[src/rtl/mem_resp_model_pkg.sv]
// Shared types and widths for the memory-side responder model.
package mem_resp_model_pkg;

    localparam int DATA_W = 256;
    localparam int ADDR_W = 28;
    localparam int CNT_W  = 6;

    typedef enum logic [1:0] {
        IDLE = 2'd0,
        BUSY = 2'd1,
        RESP = 2'd2
    } state_e;

endpackage

[src/rtl/mem_resp_array.sv]
// Direct-mapped tag/valid/data storage with one access port.
// Only the valid bits are reset; data and tags are plain storage.
module mem_resp_array
    import mem_resp_model_pkg::*;
#(
    parameter int DEPTH_LOG2 = 4,
    parameter int TAG_W      = 21
) (
    input  logic                  clk,
    input  logic                  rst,
    input  logic                  we_i,
    input  logic [DEPTH_LOG2-1:0] idx_i,
    input  logic [TAG_W-1:0]      tag_i,
    input  logic [DATA_W-1:0]     wdata_i,
    output logic                  hit_o,
    output logic [DATA_W-1:0]     rdata_o
);

    localparam int DEPTH = 1 << DEPTH_LOG2;

    logic [DATA_W-1:0] data_q [DEPTH];
    logic [TAG_W-1:0]  tag_q  [DEPTH];
    logic [DEPTH-1:0]  vld_q;

    always_ff @(posedge clk or posedge rst) begin
        if (rst) begin
            vld_q <= '0;
        end else if (we_i) begin
            vld_q[idx_i] <= 1'b1;
        end
    end

    always_ff @(posedge clk) begin
        if (we_i) begin
            data_q[idx_i] <= wdata_i;
            tag_q[idx_i]  <= tag_i;
        end
    end

    always_comb begin
        hit_o   = vld_q[idx_i] && (tag_q[idx_i] == tag_i);
        rdata_o = data_q[idx_i];
    end

endmodule

[config.mk]
export PLATFORM = ihp-sg13g2
export DESIGN_NAME = mem_resp_array
export DESIGN_NICKNAME = d
export VERILOG_FILES = /design/src/rtl/mem_resp_model_pkg.sv /design/src/rtl/mem_resp_array.sv
export SDC_FILE = /design/constraint.sdc
export NUM_CORES = 2
export LEC_CHECK = 0
export BUFFER_PORTS_ARGS = -buffer_cell sg13g2_buf_2
export CORE_MARGIN = 22
export CORE_UTILIZATION = 57
export DETAILED_ROUTE_END_ITERATION = 7
export PLACE_DENSITY = 0.87
export SYNTH_ARGS = -nofsm -noshare
export SYNTH_HDL_FRONTEND = slang
export SYNTH_MEMORY_MAX_BITS = 65536
export SYNTH_SLANG_ARGS = --single-unit
[constraint.sdc]
create_clock -name clk -period 4.65 [get_ports clk]
set_clock_uncertainty 0.15 [all_clocks]
set_input_delay 0.465 -clock clk [delete_from_list [all_inputs] [get_ports clk]]
set_output_delay 0.465 -clock clk [all_outputs]
set_load 0.01 [all_outputs]
==> run summary <==
status: finished with violations
violated checks: fanout limit
endpoint type of the worst setup path: primary output
Crit Path Class: input port to primary output
Vias/cell: 6.360
HPWL after DPL: 524400 um
Leakage: 16530 nW
TritonCTS clock tree: built
syn_area_per_cell: 31.13 um2
crit share post-route: 79.62%
Top Layer Used: Metal5
tap cell count: 0
synth unique cells: 32
Antenna Nets Post-Route: 0
DRT Wirelength: 751800 um
hold depth: 1
Power Internal: 95.73 mW
Metal4 wire length: 20430 um
clock sink count: 4448
Final Hold Vio Count: 0
Hold Startpoint: vld_q[8]
initial antenna violation count: 33
reg2reg start: data_q[1][229]
Worst Hold Class: register to register
setup bufs post-CTS: 0
DR DRC count: 0
Iter 0 DRT Violations: 6864
fin nets: 18670
hold-fix buffers at CTS: 278
Buffers on Ports: 540
first-pass GRT wire length: 1083000 um
share of layout cells above drive strength 1: 8.503%
routability cong.: 0.5037
Combinational Power Share: 10.5%
cell mode on critical path: buf_1
num rows: 212
Crit Reg-Reg Endpoint: data_q[1][229]
IO Pins: 541
PostCTS Resize Cnt: 0
Initial Utilization: 57.34%
Die Y: 849.8 um
Tightest Pin Transition: 834.5 ps
crit-path leading delay family: buffers and inverters
Setup Viol. Count Final: 0
Global Route Usage Sum: 12.84%
slowest CP cell: buf_1
Die Span X: 849.8 um
peak supply drop: 0.006289 V
die area: 0.7222 mm2
CP Launch Type: input port
Syn Std Cell Area: 0.3701 mm2
Final Hold Slack: 155.6 ps
fillers: 24030
first-pass iteration count of the detailed router: 5
Post-Route Setup TNS: 0 ps
via count: 117200
max-fanout violation count: 6
sequential area share after synthesis: 58.87%
Max Slew Vio Count: 0
Largest stage delay, worst path: 320 ps
Cell Pwr Density: 260.2 mW/mm2
Slew Limit Headroom: 66.72%
WHS Endpoint: vld_q[8]
cells after synthesis: 11890
Yosys reg bits: 4448
maximum buffer depth of the clock tree: 5
RSZ-0062 raised after global routing: no
Sw Share: 17.40%
Critical Path RT: 4030 ps
Max H-tree Level: 7
WP data arrival: 3090 ps
cts bufs inserted: 754
Clock transition at path regs: 20 ps
Clk pwr share: 32.1%
yosys warns: 1
Peak Freq: 0.2701 GHz
fin crit period: 3702 ps
CP Max Fanout: 8
Core Region: 0.6454 mm2
Skew-Pair Late Insertion Delay: 560 ps
critical path launch point: idx_i[1]
most common cell after layout, fill and taps aside: mux2_1
WP buf/inv: 10
Worst R2R Path Depth: 1
Psw: 20.17 mW
Reg power frac: 57.4%
DR WL Metal3: 322600 um
CTS root buffer: buf_16
pin count of the biggest net entering global routing: 17
Reg area: 0.2179 mm2
wire length per cell: 40.78 um
Max Cap Viol: 0
grt total ovfl: 0
vias in the first global route: 126900
Metal2 Wirelength: 408500 um
sequence of cells on the critical path: buf_2 > buf_8 > buf_2 > buf_4 > buf_1 > buf_1 > buf_1 > buf_1 > buf_1 > mux4_1 > mux4_1 > buf_2
Area Overhead vs Synth: 20.35%
area of the multi-input gates: 0.1349 mm2
most frequent cells in the layout: mux2_1 (4506), dfrbpq_1 (4448), tiehi (4432), buf_1 (1689), mux4_1 (1349)
worst reg2reg setup slack: 3940 ps
-- cell usage after synthesis --
master	count	share of area (%)
nand3_1	5	0.012
nand3b_1	1	0.0034
nand2b_1	28	0.069
buf_16	13	0.16
or3_1	1	0.0034
nor2_2	12	0.035
dfrbpq_1	4448	59
a221oi_1	9	0.035
nand2_1	2	0.0039
mux4_1	1349	14
nor4_2	3	0.018
nand2_2	3	0.0088
inv_1	11	0.016
and2_1	2	0.0049
buf_2	251	0.62
buf_1	586	1.1
nor3_1	3	0.0074
tiehi	1	0.0020
mux2_1	4506	22
nor2_1	7	0.014
buf_4	333	1.3
or2_1	16	0.039
buf_8	225	1.4
xnor2_1	6	0.024
o21ai_1	21	0.051
nor4_1	3	0.0088
nand4_1	4	0.012
a21o_1	1	0.0034
xor2_1	14	0.055
a22oi_1	4	0.012
nor2b_1	14	0.034
a21oi_1	6	0.015
-- layer usage --
metal / vias to the layer above / GRT usage [%]
Metal5: - / 0
Metal4: 38 / 0.3609
Metal3: 2241 / 20.33
Metal2: 56920 / 31.72
Metal1: 58040 / -
-- power by group through the flow --
| stage | clock network, mW | logic (mW) | registers [mW] |
|---|---|---|---|
| global route | 38.5 | 13.1 | 67.1 |
| global placement | 0 | 11.3 | 66.3 |
| finish | 37.2 | 12.2 | 66.5 |
| floorplan | 0 | 9.25 | 65.2 |
| CTS | 37.1 | 12.1 | 66.4 |
| detailed placement | 0 | 11.6 | 66.6 |
-- through the flow --
step | util, % | std cells | area, um2 | worst slack, ps | total power, mW
after floorplan | - | 16320 | 402300 | 2458 | 74.43
after global placement | 62.68 | 17350 | 404500 | 976.5 | 77.62
after detailed placement | 62.68 | 17350 | 404500 | 949.9 | 78.26
after CTS | 69.00 | 18430 | 445400 | 962.7 | 115.5
after global routing | 69.01 | 18430 | 445400 | 832.9 | 118.7
final | 69.01 | 18440 | 445400 | 947.7 | 115.9
-- worst max path at each step --
stage                    to  slack [ps]  cells after the start
2_1_floorplan         hit_o        2460                     10
3_3_place_gp          hit_o         980                     10
3_5_place_dp          hit_o         950                     10
4_1_cts               hit_o         960                     10
5_1_grt        rdata_o[178]         830                     12
6_report       rdata_o[178]         950                     12
-- sequential cells by signal, indices dropped and copies added, names as in the netlist --
register / flops
tag_q: 336
vld_q: 16
data_q: 4096
-- layout make-up --
cell class                 count  area share [%]
multi-input combinational   6020           30.28
inverter                      11         0.01344
tie                         4432           7.221
clock inverter                 1        0.001629
clock buffer                 800           8.147
sequential                  4448           48.92
timing repair buffer        2716           5.405
antenna                        8        0.009776
-- logic make-up (layout without fill, tap and decap cells) --
logic type             count (synthesis)  in the layout  share of synthesized area, %
multiplexers                        5855           5855                         35.98
flip-flops                          4448           4448                         58.87
buffers and inverters               1419           3528                         4.680
AND/OR/NAND/NOR                      104            104                        0.2735
AO/OA/AOI/OAI                         41             41                        0.1166
XOR/XNOR                              20             20                       0.07843
other                                  1           4440                      0.001961
(Power assumes the default switching activity.)
